<file path="src/rtl/core_types_pkg.sv">
// Shared types for the multi-cycle RV32M sequencer: op encoding, FSM states,
// iteration count and small signedness helpers.
package core_types_pkg;

   typedef enum logic [2:0] {
      MUL    = 3'd0,
      MULH   = 3'd1,
      MULHSU = 3'd2,
      MULHU  = 3'd3,
      DIV    = 3'd4,
      DIVU   = 3'd5,
      REM    = 3'd6,
      REMU   = 3'd7
   } muldiv_op_t;

   typedef enum logic [1:0] {
      IDLE  = 2'd0,
      CALC  = 2'd1,
      FIXUP = 2'd2,
      DONE  = 2'd3
   } muldiv_state_t;

   typedef enum logic {
      STEP_MUL = 1'b0,
      STEP_DIV = 1'b1
   } step_mode_t;

   localparam int MULDIV_ITER = 32;

   function automatic logic op_is_div(muldiv_op_t o);
      return o inside {DIV, DIVU, REM, REMU};
   endfunction

   // MUL is treated as signed x signed; its low half is identical either way.
   function automatic logic op_a_signed(muldiv_op_t o);
      return o inside {MUL, MULH, MULHSU, DIV, REM};
   endfunction

   function automatic logic op_b_signed(muldiv_op_t o);
      return o inside {MUL, MULH, DIV, REM};
   endfunction

endpackage

</file>
<file path="src/rtl/muldiv_step.sv">
// One combinational iteration of the shared shift-add multiply / restoring
// divide loop. acc = {high half, low half}; operand = multiplicand or divisor.
module muldiv_step
   import core_types_pkg::*;
#(
   parameter int XLEN = 32
) (
   input  logic [2*XLEN-1:0] acc,
   input  logic [XLEN-1:0]   operand,
   input  step_mode_t        mode,
   output logic [2*XLEN-1:0] acc_next,
   output logic              borrow
);

   logic [XLEN:0] sum;
   logic [XLEN:0] shifted;
   logic [XLEN:0] diff;
   logic [XLEN-1:0] rem_next;
   logic          rem_unused;

   always_comb begin
      sum        = '0;
      shifted    = '0;
      diff       = '0;
      rem_next   = '0;
      rem_unused = 1'b0;
      borrow     = 1'b0;
      acc_next   = '0;
      if (mode == STEP_MUL) begin
         // The carry out of the high half becomes the new MSB after the shift.
         sum      = {1'b0, acc[2*XLEN-1:XLEN]} + (acc[0] ? {1'b0, operand} : '0);
         acc_next = {sum, acc[XLEN-1:1]};
      end else begin
         shifted  = {acc[2*XLEN-1:XLEN], acc[XLEN-1]};
         borrow   = shifted < {1'b0, operand};
         diff     = shifted - {1'b0, operand};
         {rem_unused, rem_next} = borrow ? shifted : diff;
         // The quotient bit slot is left zero; the caller fills it from borrow.
         acc_next = {rem_next, acc[XLEN-2:0], 1'b0};
      end
   end

endmodule

</file>
<file path="src/rtl/muldiv_seq.sv">
// Multi-cycle RV32M multiply/divide sequencer: accepts one op, iterates 32
// times through muldiv_step, applies sign fix-up and holds the result.
module muldiv_seq
   import core_types_pkg::*;
#(
   parameter int XLEN = 32
) (
   input  logic            clk,
   input  logic            rst,
   input  logic            req_valid,
   output logic            req_ready,
   input  muldiv_op_t      op,
   input  logic [XLEN-1:0] rs1F,
   input  logic [XLEN-1:0] rs2F,
   input  logic            flush,
   output logic            resp_valid,
   input  logic            resp_ready,
   output logic [XLEN-1:0] result,
   output logic            busy,
   output logic            stall
);

   localparam int CNT_W = $clog2(XLEN);
   localparam logic [CNT_W-1:0] CNT_LAST = CNT_W'(MULDIV_ITER - 1);
   localparam logic [XLEN-1:0]  INT_MIN  = {1'b1, {(XLEN-1){1'b0}}};

   muldiv_state_t     state, state_d;
   logic [CNT_W-1:0]  cnt;
   muldiv_op_t        op_q;
   logic [2*XLEN-1:0] acc, step_acc, acc_calc, prod;
   logic [XLEN-1:0]   opnd, result_q, quo, rem, fix_val;
   logic [XLEN-1:0]   mag_a, mag_b, special_val;
   logic              neg_main, neg_rem, sign_a, sign_b;
   logic              accept, special_hit, step_borrow;
   step_mode_t        step_mode;

   // Valid/ready: a transfer happens on a rising edge where valid and ready
   // are both high; the sender holds its payload until then. flush cancels
   // any transfer in its cycle, and ready/valid are forced low during rst.
   assign req_ready  = (state == IDLE) && !rst;
   assign resp_valid = (state == DONE) && !rst;
   assign busy       = (state != IDLE) && !rst;
   assign stall      = busy && !(resp_valid && resp_ready);
   assign result     = result_q;
   assign accept     = req_valid && req_ready && !flush;

   assign sign_a = op_a_signed(op) && rs1F[XLEN-1];
   assign sign_b = op_b_signed(op) && rs2F[XLEN-1];
   assign mag_a  = sign_a ? -rs1F : rs1F;
   assign mag_b  = sign_b ? -rs2F : rs2F;

   always_comb begin
      special_hit = 1'b0;
      special_val = '0;
      if (op_is_div(op) && rs2F == '0) begin
         special_hit = 1'b1;
         special_val = (op == DIV || op == DIVU) ? '1 : rs1F;
      end else if ((op == DIV || op == REM) && rs1F == INT_MIN && rs2F == '1) begin
         special_hit = 1'b1;
         special_val = (op == DIV) ? INT_MIN : '0;
      end
   end

   assign step_mode = op_is_div(op_q) ? STEP_DIV : STEP_MUL;

   muldiv_step #(.XLEN(XLEN)) u_step (
      .acc      (acc),
      .operand  (opnd),
      .mode     (step_mode),
      .acc_next (step_acc),
      .borrow   (step_borrow)
   );

   assign acc_calc = (step_mode == STEP_DIV) ? {step_acc[2*XLEN-1:1], ~step_borrow}
                                             : step_acc;

   always_comb begin
      prod    = neg_main ? -acc : acc;
      quo     = neg_main ? -acc[XLEN-1:0] : acc[XLEN-1:0];
      rem     = neg_rem ? -acc[2*XLEN-1:XLEN] : acc[2*XLEN-1:XLEN];
      fix_val = rem;
      case (op_q)
         MUL:                 fix_val = prod[XLEN-1:0];
         MULH, MULHSU, MULHU: fix_val = prod[2*XLEN-1:XLEN];
         DIV, DIVU:           fix_val = quo;
         default:             fix_val = rem;
      endcase
   end

   always_comb begin
      state_d = state;
      case (state)
         IDLE:    if (accept) state_d = special_hit ? DONE : CALC;
         CALC:    if (cnt == CNT_LAST) state_d = FIXUP;
         FIXUP:   state_d = DONE;
         DONE:    if (resp_ready) state_d = IDLE;
         default: state_d = IDLE;
      endcase
      if (flush) state_d = IDLE;
   end

   always_ff @(posedge clk) begin
      if (rst) state <= IDLE;
      else     state <= state_d;
   end

   always_ff @(posedge clk) begin
      if (rst) begin
         cnt      <= '0;
         op_q     <= MUL;
         acc      <= '0;
         opnd     <= '0;
         neg_main <= 1'b0;
         neg_rem  <= 1'b0;
         result_q <= '0;
      end else begin
         case (state)
            IDLE: if (accept) begin
               // acc low half starts as multiplier (MUL*) or dividend (DIV*).
               op_q     <= op;
               cnt      <= '0;
               neg_main <= sign_a ^ sign_b;
               neg_rem  <= sign_a;
               opnd     <= op_is_div(op) ? mag_b : mag_a;
               acc      <= {{XLEN{1'b0}}, (op_is_div(op) ? mag_a : mag_b)};
               if (special_hit) result_q <= special_val;
            end
            CALC: begin
               acc <= acc_calc;
               cnt <= cnt + CNT_W'(1);
            end
            FIXUP:   result_q <= fix_val;
            default: ;
         endcase
      end
   end

endmodule

</file>
<file path="config.mk">
export PLATFORM = ihp-sg13g2
export DESIGN_NAME = muldiv_seq
export DESIGN_NICKNAME = d
export VERILOG_FILES = /design/src/rtl/core_types_pkg.sv /design/src/rtl/muldiv_step.sv /design/src/rtl/muldiv_seq.sv
export SDC_FILE = /design/constraint.sdc
export NUM_CORES = 1
export LEC_CHECK = 0
export BUFFER_PORTS_ARGS = -buffer_cell sg13g2_buf_2
export CAP_MARGIN = 20
export CORE_MARGIN = 20
export CORE_UTILIZATION = 40
export CTS_BUF_LIST = sg13g2_buf_4 sg13g2_buf_8
export DETAILED_ROUTE_END_ITERATION = 8
export PLACE_DENSITY = 0.53
export SETUP_SLACK_MARGIN = 0.15
export SYNTH_ARGS = -nofsm -noshare
export SYNTH_HDL_FRONTEND = slang
export SYNTH_SLANG_ARGS = --single-unit
</file>
<file path="constraint.sdc">
create_clock -name clk -period 3.1 [get_ports clk]
set_input_delay 0.155 -clock clk [delete_from_list [all_inputs] [get_ports clk]]
set_output_delay 0.155 -clock clk [all_outputs]
set_load 0.05 [all_outputs]
</file>
==> metrics.yaml, run 1 <==
outcome: "finished, violations left"
violations: "max-fanout violations"
avgRoutedWirePerCell_um: 31.4
maxSlewHeadroom_pct: 65.6
cts_buffers: 49
busiest_layer: "Metal2"
grt_max_degree: 17
syn_to_final_growth_pct: 7.56
core_um2: 73000
io_pins: 108
critPathLaunchType: "flip-flop"
worst_slew_pin_slew_ns: 0.863
fin_crit_sh_pct: 86.0
postSynthCellCount: 2461
skew_ns: 0.00865
rsz0062_at_grt: "no"
yosys-top-cells-count: "buf_1, o21ai_1, nor2_1"
antenna_left: 0
cts-root-buf: "buf_8"
ys_warn_count: 1
die_h_um: 312
overflow: 0
ir_drop_mv: 3.66
path_class: "flip-flop to flip-flop"
whs_ns: 0.0804
drv_fanout: 1
grt_pass1_vias: 17400
hold_viol: 0
io_buffers: 107
die_x_um: 312
nNetsFinal: 2742
drive_gt1_share_pct: 6.68
n_tap_cell: 0
route.detailed.drc: 0
postCtsHoldBufs: 0
dp_cells: 2616
insertion_delay_ns: 0.32
syn_avg_cell_area_um2: 12.1
antenna_found_initial: 0
initial_core_util_pct: 40.7
critPathMaxFanout: 6
final_area_um2: 31900
post_dp_cell_area_um2: 30700
synth.distinct_cells: 35
power_leakage_nw: 2660
synth_flop_cell: "dfrbpq_1"
cts_htree_levels: 5
max_freq_mhz: 375
wl_metal2_um: 40700
synth_area_um2: 29700
path_clk_slew_ns: 0.03
clock_path_buffers: 3
drv_cap: 0
drt-pass1-iter-count: 4
hold_path.class: "input port to flip-flop"
synth_top_area_cell: "dfrbpq_1"
synth.top_cell.area_share_pct: 23.1
grt_first_pass_wirelength_um: 126000
metal3_usage_pct: 19.0
crit_path_end_kind: "flip-flop"
setup_tns_ns: 0
diodes: 0
ys_seq_elements: 140
arrival_ns: 2.87
use_metal2_pct: 26.0
vias_per_cell: 6.55
cts_sinks: 140
period_minus_slack_ns: 2.67
required_ns: 3.30
gp_congestion: 0.548
grt_usage_pct: 11.2
rows: 71
hpwl_um: 69300
cts_resized: 0
seq_area_frac_synth_pct: 23.1
final_cells: 2680
metal3_length_um: 39800
slew_violations: 0
cellPowerDensity_nw_per_um2: 171
gr-usage-metal4_pct: 0.226
wirelength_um: 84000
synthTopCellsByArea: "dfrbpq_1, xnor2_1, o21ai_1, buf_1, nor2_1"
dr_wl_metal4_um: 3380
yosysMostFrequentCell: "buf_1"
setup_violations: 0
vias: 17600
drt_iter0_drc: 1067
cts_tree: "done"
fp.dieArea_um2: 97600
==> power by group <==
part	switching, mW	total (mW)	internal, mW
Clock	0.674	1.84	1.17
Sequential	0.0613	2.58	2.52
Combinational	0.655	1.05	0.394
Total	1.39	5.48	4.08
==> worst max-delay path: stages, from the launching register on <==
cell	delay, ns
dfrbpq_1	0.24
buf_1	0.15
or4_1	0.29
nor4_2	0.20
nand3_1	0.12
buf_4	0.11
or3_1	0.18
nand3b_1	0.19
nor2_2	0.17
nand3_1	0.22
o21ai_1	0.18
xnor2_1	0.14
a221oi_1	0.10
o21ai_1	0.08
and3_1	0.15
==> cell usage in the layout, fill, tap and decap left out, drive strengths merged, types with 12 or more instances in the layout <==
| cell type | instances |
|---|---|
| nand3 | 68 |
| a22oi | 65 |
| mux2 | 58 |
| nor3 | 107 |
| xnor2 | 189 |
| nand3b | 13 |
| nand2b | 54 |
| a21o | 44 |
| o21ai | 258 |
| nand4 | 38 |
| xor2 | 70 |
| or3 | 12 |
| dfrbpq | 140 |
| inv | 100 |
| tiehi | 140 |
| buf | 422 |
| nor2b | 50 |
| nor2 | 233 |
| and3 | 14 |
| nand2 | 197 |
| and2 | 33 |
| a21oi | 177 |
| nor4 | 28 |
| a221oi | 95 |
| or2 | 57 |
==> what timing repair did <==
| action | CTS | global route |
|---|---|---|
| endpoints found under the hold margin | 0 | 0 |
| setup buffers | 0 | 3 |
| endpoints found under the setup margin | 0 | 10 |
==> metal layers <==
| metal | share of wire, % | vias up |
|---|---|---|
| Metal3 | 47 | 574 |
| Metal2 | 48 | 8203 |
| Metal4 | 4.0 | 12 |
| Metal5 | 0.16 | - |
| Metal1 | - | 8771 |
==> sequential cells by signal, indices dropped and copies added, names as in the netlist <==
name and count:
acc 64, cnt 5, neg_main 1, neg_rem 1, op_q 3, opnd 32, result 32, state 2
==> per-stage QoR <==
step / utilization (%) / setup slack [ns] / power (mW)
after detailed placement: 42.0 / 0.347 / 3.64
after floorplan: - / 0.918 / 3.35
after global placement: 42.0 / 0.441 / 3.63
final: 43.7 / 0.434 / 5.48
after global routing: 43.7 / 0.214 / 5.71
after CTS: 43.7 / 0.358 / 5.48
==> logic make-up after synthesis <==
logic type,count (synthesis),synth area share (%)
multiplexers,58,3.54
AO/OA/AOI/OAI,639,22.2
AND/OR/NAND/NOR,922,27.0
XOR/XNOR,259,12.7
other,1,0.0244
flip-flops,140,23.1
buffers and inverters,442,11.4
==> area by class of cell <==
| class | count | area, µm² |
|---|---|---|
| Fill cell | 4752 | 41100 |
| Multi-Input combinational cell | 1878 | 19400 |
| Timing Repair Buffer | 373 | 2930 |
| Sequential cell | 140 | 6860 |
| Tie cell | 140 | 1020 |
| Clock inverter | 12 | 65.3 |
| Clock buffer | 49 | 1160 |
| Inverter | 88 | 479 |
==> worst paths after layout <==
kind / start / cells after the start / end / slack [ns]
worst max-delay path: acc[32] / 14 / result[31] / 0.43
worst min-delay path: op[1] / 3 / op_q[1] / 0.08
worst max register to register: acc[32] / 14 / result[31] / 0.43
worst min register to register: op_q[0] / 2 / op_q[0] / 0.31
(Power assumes the default switching activity.)
==> run 2: changes to the inputs <==
- ABC_AREA: unset -> 1
- CTS_CLUSTER_DIAMETER: unset -> 200
==> run 2 against run 1 <==
The run ends with max-fanout violations, negative setup slack unresolved. Clock skew increased by 0.0088 ns. Power increased by 10%. Sequential share of layout area is 2.6 points lower. Via count grew 14%. Synthesized area down 11%. Maximum frequency down 34%. Routed wire length up 6.4%. Count of clock-buffer cells in the layout unchanged. Cell area is 14% higher. Register-to-register slack got worse by 1.4 ns. Largest cell class unchanged. Largest power group unchanged. Highest routed layer unchanged.
==> metrics.yaml, run 2 <==
outcome: "finished, violations left"
violations: "max-fanout violations, negative setup slack"
period_minus_slack_ns: 4.04  # +1.38 ns
seq_area_frac_synth_pct: 26.1  # +3.0 points
skew_ns: 0.0175  # +0.00885 ns
dp_cells: 2903  # +11%
power_leakage_nw: 1940  # -27%
syn_avg_cell_area_um2: 11.2  # -7.4%
synthXorXnorAreaFrac_pct: 6.78  # -5.9 points
slowest_stage: "dfrbpq_2"
io_buffers: 107  # unchanged
n_tap_cell: 0  # unchanged
slowest_delay_ns: 0.18  # -0.11 ns
fp.dieArea_um2: 87900  # -9.9%
ir_drop_mv: 3.83  # +4.4%
rrSetupSlack_ns: -0.94  # -1.38 ns
synth_comb_area_leader: "simple AND/OR/NAND/NOR gates"
drt-pass1-iter-count: 5  # +1
critPathMaxFanout: 2  # -4
p_total_mw: 6.02  # +10%
timing.final.ws_setup_ns: -0.943  # -1.38 ns
hp-start: "resp_ready"
hold_viol: 0  # unchanged
final_area_um2: 36400  # +14%
core_um2: 64900  # -11%
cts_buffers: 49  # unchanged
syn_to_final_growth_pct: 38.3
path_clk_slew_ns: 0.03  # about the same
required_ns: 3.30  # about the same
whs_ns: 0.0659  # -0.0145 ns
slew_violations: 0  # unchanged
setup_violations: 66  # +66
avgRoutedWirePerCell_um: 26.2  # -16%
timing.rr.start: "acc[1]"
grt_pass1_vias: 19000  # +9.3%
synth.distinct_cells: 35  # unchanged
ys_seq_elements: 140  # unchanged
grt_max_degree: 17  # unchanged
dp_slack_ns: -0.475  # -0.822 ns
nNetsFinal: 3469  # +27%
postSynthCellCount: 2356  # -4.3%
grt_first_pass_wirelength_um: 132000  # +4.8%
cp_common_cell: "buf_1"
cts-root-buf: "buf_8"
antenna_found_initial: 0  # unchanged
synth_mux_area_share_pct: 0  # -3.5 points
drv_fanout: 1  # unchanged
setup_tns_ns: -35.26  # -35.26 ns
vias_per_cell: 5.87  # -10%
initial_core_util_pct: 40.6  # -0.10 points
grt_usage_pct: 12.8  # +1.7 points
hpwl_um: 66300  # -4.4%
max_freq_mhz: 247  # -34%
antenna_left: 0  # unchanged
overflow: 0  # unchanged
die_h_um: 297  # -5.1%
rsz0062_at_grt: "yes"
cellPowerDensity_nw_per_um2: 165  # -3.5%
synth-compound-area-share_pct: 25.1  # +2.9 points
synth.top_cell.area_share_pct: 26.1  # +3.0 points
synth_area_um2: 26300  # -11%
diodes: 0  # unchanged
final_cells: 3407  # +27%
path_class: "flip-flop to flip-flop"
ys_warn_count: 1  # unchanged
whs_endpoint: "state[1]"
largest_register_ffs: 64  # unchanged
nFillCells: 3927  # -17%
hold_path.class: "input port to flip-flop"
drt_iter0_drc: 1389  # +30%
mostFrequentLayoutCell: "buf_1"
arrival_ns: 4.24  # +1.37 ns
drive_gt1_share_pct: 14.7  # +8.0 points
post_dp_cell_area_um2: 30600  # -0.27%
cts_tree: "done"
gp_congestion: 0.533  # -2.7%
fin_util_pct: 56.1  # +12 points
synthSimpleGateAreaFrac_pct: 29.4  # +2.4 points
cts_htree_levels: 5  # unchanged
vias: 20000  # +14%
worst_slew_pin_slew_ns: 0.446  # -0.417 ns
yosys-top-cells-count: "nand2_1, a21oi_1, inv_1"
reg2reg_to: "result[4]"
synth_flop_cell: "dfrbpq_1"
synthTopCellsByArea: "dfrbpq_1, a21oi_1, nand2_1, o21ai_1, nor2_1"
maxSlewHeadroom_pct: 82.2  # +17 points
reg2reg_depth: 51  # +37
io_pins: 108  # unchanged
die_x_um: 297  # -5.1%
wirelength_um: 89400  # +6.4%
largest-register: "acc"
cts_sinks: 140  # unchanged
fin_crit_sh_pct: 130  # +44 points
min_delay_path_depth: 4  # +1
drv_cap: 0  # unchanged
route.detailed.drc: 0  # unchanged
yosysMostFrequentCell: "nand2_1"
insertion_delay_ns: 0.33  # about the same
crit_path_end_kind: "flip-flop"
rows: 67  # -5.6%
clock_path_buffers: 3  # unchanged
layout_common_cells: "buf_1, inv_1, nand2_1, o21ai_1, a21oi_1"
synth_top_area_cell: "dfrbpq_1"
critPathLaunchType: "flip-flop"
run 2: changes by cell type after synthesis, moves of 29 or more:
cell | previous run | this run
a21oi_1 | 175 | 290
xor2_1 | 70 | 21
nand3_1 | 68 | 151
and2_1 | 33 | 4
buf_1 | 285 | 136
inv_1 | 88 | 272
nor3_1 | 107 | 52
mux2_1 | 58 | 0
nand2_1 | 195 | 319
or2_1 | 57 | 4
xnor2_1 | 189 | 102
run 2: final cells by class:
class	count	area (µm²)	area share, %
timing repair buffer	1049	9070	24.9
clock buffer	49	1160	3.17
tie	140	1020	2.79
inverter	281	1600	4.40
multi-input combinational	1736	16600	45.7
sequential	140	6870	18.9
clock inverter	12	65.3	0.179
run 2: kinds of logic (layout without fill, tap and decap cells):
logic type,count (synthesis),after routing
XOR/XNOR,123,123
buffers and inverters,479,1391
AND/OR/NAND/NOR,941,941
other,1,140
flip-flops,140,140
AO/OA/AOI/OAI,672,672
run 2: power by group:
group | total (mW) | switching (mW) | internal [mW]
combinational | 1.61 | 0.872 | 0.737
sequential | 2.55 | 0.0390 | 2.51
clock | 1.86 | 0.690 | 1.17
run 2: timing repair:
| item | 4_1_cts | 5_1_grt |
|---|---|---|
| endpoints found under the setup margin | 68 | 77 |
| resized for setup | 87 | 181 |
| pin swaps | 51 | 84 |
| hold buffers | 0 | 2 |
| setup buffers | 396 | 45 |
| hold endpoints to repair | 0 | 2 |
run 2: worst max-delay path: cells and delay by family, from the launching register on:
| family | cells | cell delay, ns |
|---|---|---|
| compound gates | 3 | 0.25 |
| buf+inv | 43 | 3.09 |
| flops | 1 | 0.18 |
| simple gates | 5 | 0.41 |
run 2: worst max-delay path by stage:
stage	startpoint	slack [ns]	to
2_1_floorplan	acc[0]	-0.11	result[31]
3_3_place_gp	acc[0]	-0.38	acc[60]
3_5_place_dp	acc[0]	-0.47	acc[60]
4_1_cts	acc[0]	-0.32	result[31]
5_1_grt	acc[1]	-1.06	result[4]
6_report	acc[1]	-0.94	result[4]
run 2: routing by layer:
| metal | routed length (µm) | vias to the layer above | global-route usage (%) | share of wire (%) |
|---|---|---|---|---|
| Metal2 | 44000 | 9066 | 31.8 | 49 |
| Metal1 | - | 9882 | - | - |
| Metal5 | 155 | - | 0 | 0.17 |
| Metal3 | 35300 | 1039 | 18.9 | 39 |
| Metal4 | 9940 | 21 | 2.28 | 11 |
==> run 3: changes to the inputs <==
- ABC_AREA: 1 -> unset
- SYNTH_HIERARCHICAL: unset -> 1
==> run 3 against run 2 <==
The flow finishes with violations (max-fanout violations). Register-to-register slack gained 1.2 ns. Synthesized area grew 14%. Sequential cell count unchanged. Via count down 6.7%. Worst setup slack improved by 1.2 ns. Clock skew fell by 0.0063 ns. Synthesized cell count grew 3.7%. Count of clock-buffer cells in the layout unchanged. Largest power group unchanged. Highest routed layer unchanged.
==> metrics.yaml, run 3 <==
clock_path_buffers: 3  # unchanged
wirelength_um: 89700  # +0.27%
arrival_ns: 3.08  # -1.16 ns
grt_pass1_vias: 17900  # -5.8%
synth.top_cell.area_share_pct: 22.9  # -3.2 points
path_clk_slew_ns: 0.03  # about the same
metal3_length_um: 40100  # +14%
cellPowerDensity_nw_per_um2: 169  # +2.1%
whs_ns: 0.0694  # +0.00352 ns
grt_usage_pct: 11.7  # -1.2 points
crit_buf_inv: 2  # -95%
p_switching_mw: 1.46  # -9.0%
busiest_layer: "Metal2"
cts_htree_levels: 5  # unchanged
n_tap_cell: 0  # unchanged
io_buffers: 107  # unchanged
ys_warn_count: 4  # +3
synth_top_area_cell: "dfrbpq_1"
crit_path_end_kind: "flip-flop"
synthTopCellsByArea: "dfrbpq_1, o21ai_1, xnor2_1, nor2_1, a21oi_1"
core_um2: 73400  # +13%
die_h_um: 314  # +5.8%
wl_metal2_um: 43100  # -2.1%
grt_first_pass_wirelength_um: 132000  # about the same
hold_path.class: "input port to flip-flop"
antenna_left: 0  # unchanged
cts_sinks: 140  # unchanged
fp.dieArea_um2: 98500  # +12%
setup_violations: 0  # -100%
cts_buffers: 49  # unchanged
fin_crit_sh_pct: 92.9  # -38 points
synth_area_um2: 30000  # +14%
ys_seq_elements: 140  # unchanged
mostFrequentLayoutCell: "nor2_1"
largest_register_ffs: 64  # unchanged
path_cells: "buf_8, a22oi_1, o21ai_1, a22oi_1, nor4_2, or4_1, a221oi_1, a221oi_1, nand3b_1, a21o_1, a221oi_1, nor3_2, o21ai_1, o21ai_1, buf_1, and2_1, or4_1, a22oi_1, nor2_1"
violations: "max-fanout violations"
cts-root-buf: "buf_8"
vias: 18700  # -6.7%
power_frac_clock_pct: 32.8  # +1.9 points
rsz0062_at_grt: "yes"
max_freq_mhz: 347  # +40%
overflow: 0  # unchanged
internal_power_mw: 4.17  # -5.6%
nNetsFinal: 2862  # -17%
die_x_um: 314  # +5.8%
slowest_stage: "a221oi_1"
cts_tree: "done"
yosysMostFrequentCell: "nor2_1"
yosys-top-cells-count: "nor2_1, o21ai_1, nand2_1"
worst_slew_pin_slew_ns: 0.573  # +0.127 ns
seq_area_frac_synth_pct: 22.9  # -3.2 points
initial_core_util_pct: 40.8  # +0.27 points
layout_common_cells: "nor2_1, buf_1, o21ai_1, nand2_1, a21oi_1"
synth_flop_cell: "dfrbpq_1"
timing.final.ws_setup_ns: 0.220  # +1.16 ns
pwr-share-comb_pct: 20.9  # -5.8 points
drive_gt1_share_pct: 8.25  # -6.4 points
critPathMaxFanout: 4  # +2
syn_to_final_growth_pct: 11.3
avgRoutedWirePerCell_um: 32.0  # +22%
grt_max_degree: 17  # unchanged
outcome: "finished, violations left"
period_minus_slack_ns: 2.88  # -1.16 ns
largest-register: "acc"
vias_per_cell: 6.67  # +14%
metal3_usage_pct: 18.8  # -0.11 points
antenna_found_initial: 0  # unchanged
use_metal2_pct: 28.0  # -3.8 points
syn_avg_cell_area_um2: 12.3  # +9.8%
required_ns: 3.30  # about the same
hpwl_um: 73900  # +12%
p_sw_share_pct: 25.9  # -0.71 points
drv_fanout: 1  # unchanged
ir_drop_mv: 5.73  # +50%
seqPwrFrac_pct: 46.4  # +4.0 points
rows: 71  # +6.0%
slew_violations: 0  # unchanged
hold_viol: 0  # unchanged
nFillCells: 4756  # +21%
slowest_delay_ns: 0.24  # +0.06 ns
route.detailed.drc: 0  # unchanged
drt_iter0_drc: 1484  # +6.8%
setup_tns_ns: 0  # +35.26 ns
drv_cap: 0  # unchanged
gp_congestion: 0.545  # +2.2%
insertion_delay_ns: 0.32  # about the same
diodes: 0  # unchanged
io_pins: 108  # unchanged
post_dp_cell_area_um2: 31600  # +3.2%
critPathTopFamily: "compound AO/OA/AOI/OAI gates"
synth.distinct_cells: 40  # +14%
gr-usage-metal4_pct: 0.940  # -1.3 points
final_area_um2: 33400  # -8.4%
critPathLaunchType: "flip-flop"
dr_wl_metal4_um: 6320  # -36%
maxSlewHeadroom_pct: 77.2  # -5.0 points
path_class: "flip-flop to flip-flop"
skew_ns: 0.0112  # -0.00630 ns
power_leakage_nw: 2610  # +34%
dp_slack_ns: 0.0527  # +0.528 ns
postSynthCellCount: 2444  # +3.7%
drt-pass1-iter-count: 7  # +2
## run 3: kinds of logic (layout without fill, tap and decap cells)
family                 Yosys count  count (layout)  synth area share (%)
AND/OR/NAND/NOR                996             996                  29.5
other                            1             140                0.0242
multiplexers                    86              86                  5.21
flip-flops                     140             140                  22.9
AO/OA/AOI/OAI                  641             641                  21.4
XOR/XNOR                       230             230                  11.1
buffers and inverters          350             567                  9.86
## run 3: worst paths after layout
| path | endpoint | slack (ns) | cells past startpoint | from |
|---|---|---|---|---|
| min reg2reg | opnd[23] | 0.32 | 2 | opnd[23] |
| max reg2reg | acc[63] | 0.22 | 19 | opnd[0] |
| min | op_q[1] | 0.07 | 3 | op[1] |
| max | acc[63] | 0.22 | 19 | opnd[0] |
## run 3: layer usage
layer / vias up / share of wire (%)
Metal5: - / 0.17
Metal4: 12 / 7.0
Metal3: 801 / 45
Metal2: 8721 / 48
Metal1: 9139 / -
## run 3: repair_timing
item                       in CTS  in global routing
hold buffers                    2                  0
setup buffers                   3                 23
pin swaps                       4                 45
gates resized for setup         0                 48
hold endpoints to repair        3                  0
setup endpoints to repair       2                 33
## run 3: layout make-up
| cell class | instances | area [µm²] | area share (%) |
|---|---|---|---|
| Clock buffer | 49 | 1160 | 3.46 |
| Clock inverter | 12 | 65.3 | 0.196 |
| Inverter | 92 | 503 | 1.51 |
| Multi-Input combinational cell | 1953 | 20300 | 60.8 |
| Sequential cell | 140 | 6870 | 20.6 |
| Tie cell | 140 | 1020 | 3.05 |
| Timing Repair Buffer | 414 | 3490 | 10.5 |
## run 3: tightest hold or removal path, delay by kind of cell
kind / cells / cell delay, ns
compound gates: 1 / 0.05
buf+inv: 1 / 0.09
simple gates: 1 / 0.04
## run 3: per-stage QoR
step / total power [mW] / cells / util (%)
6_report: 5.63 / 2800 / 45.4
5_1_grt: 5.86 / 2800 / 45.4
4_1_cts: 5.57 / 2777 / 44.8
3_5_place_dp: 3.71 / 2711 / 43.0
3_3_place_gp: 3.70 / 2711 / 43.0
2_1_floorplan: 3.37 / 2583 / -
## run 3: power by group through the flow
stage | registers [mW] | logic [mW] | clock network, mW
6_report | 2.61 | 1.18 | 1.85
5_1_grt | 2.62 | 1.28 | 1.96
4_1_cts | 2.61 | 1.09 | 1.87
3_5_place_dp | 2.63 | 1.08 | 0
3_3_place_gp | 2.63 | 1.07 | 0
2_1_floorplan | 2.58 | 0.781 | 0
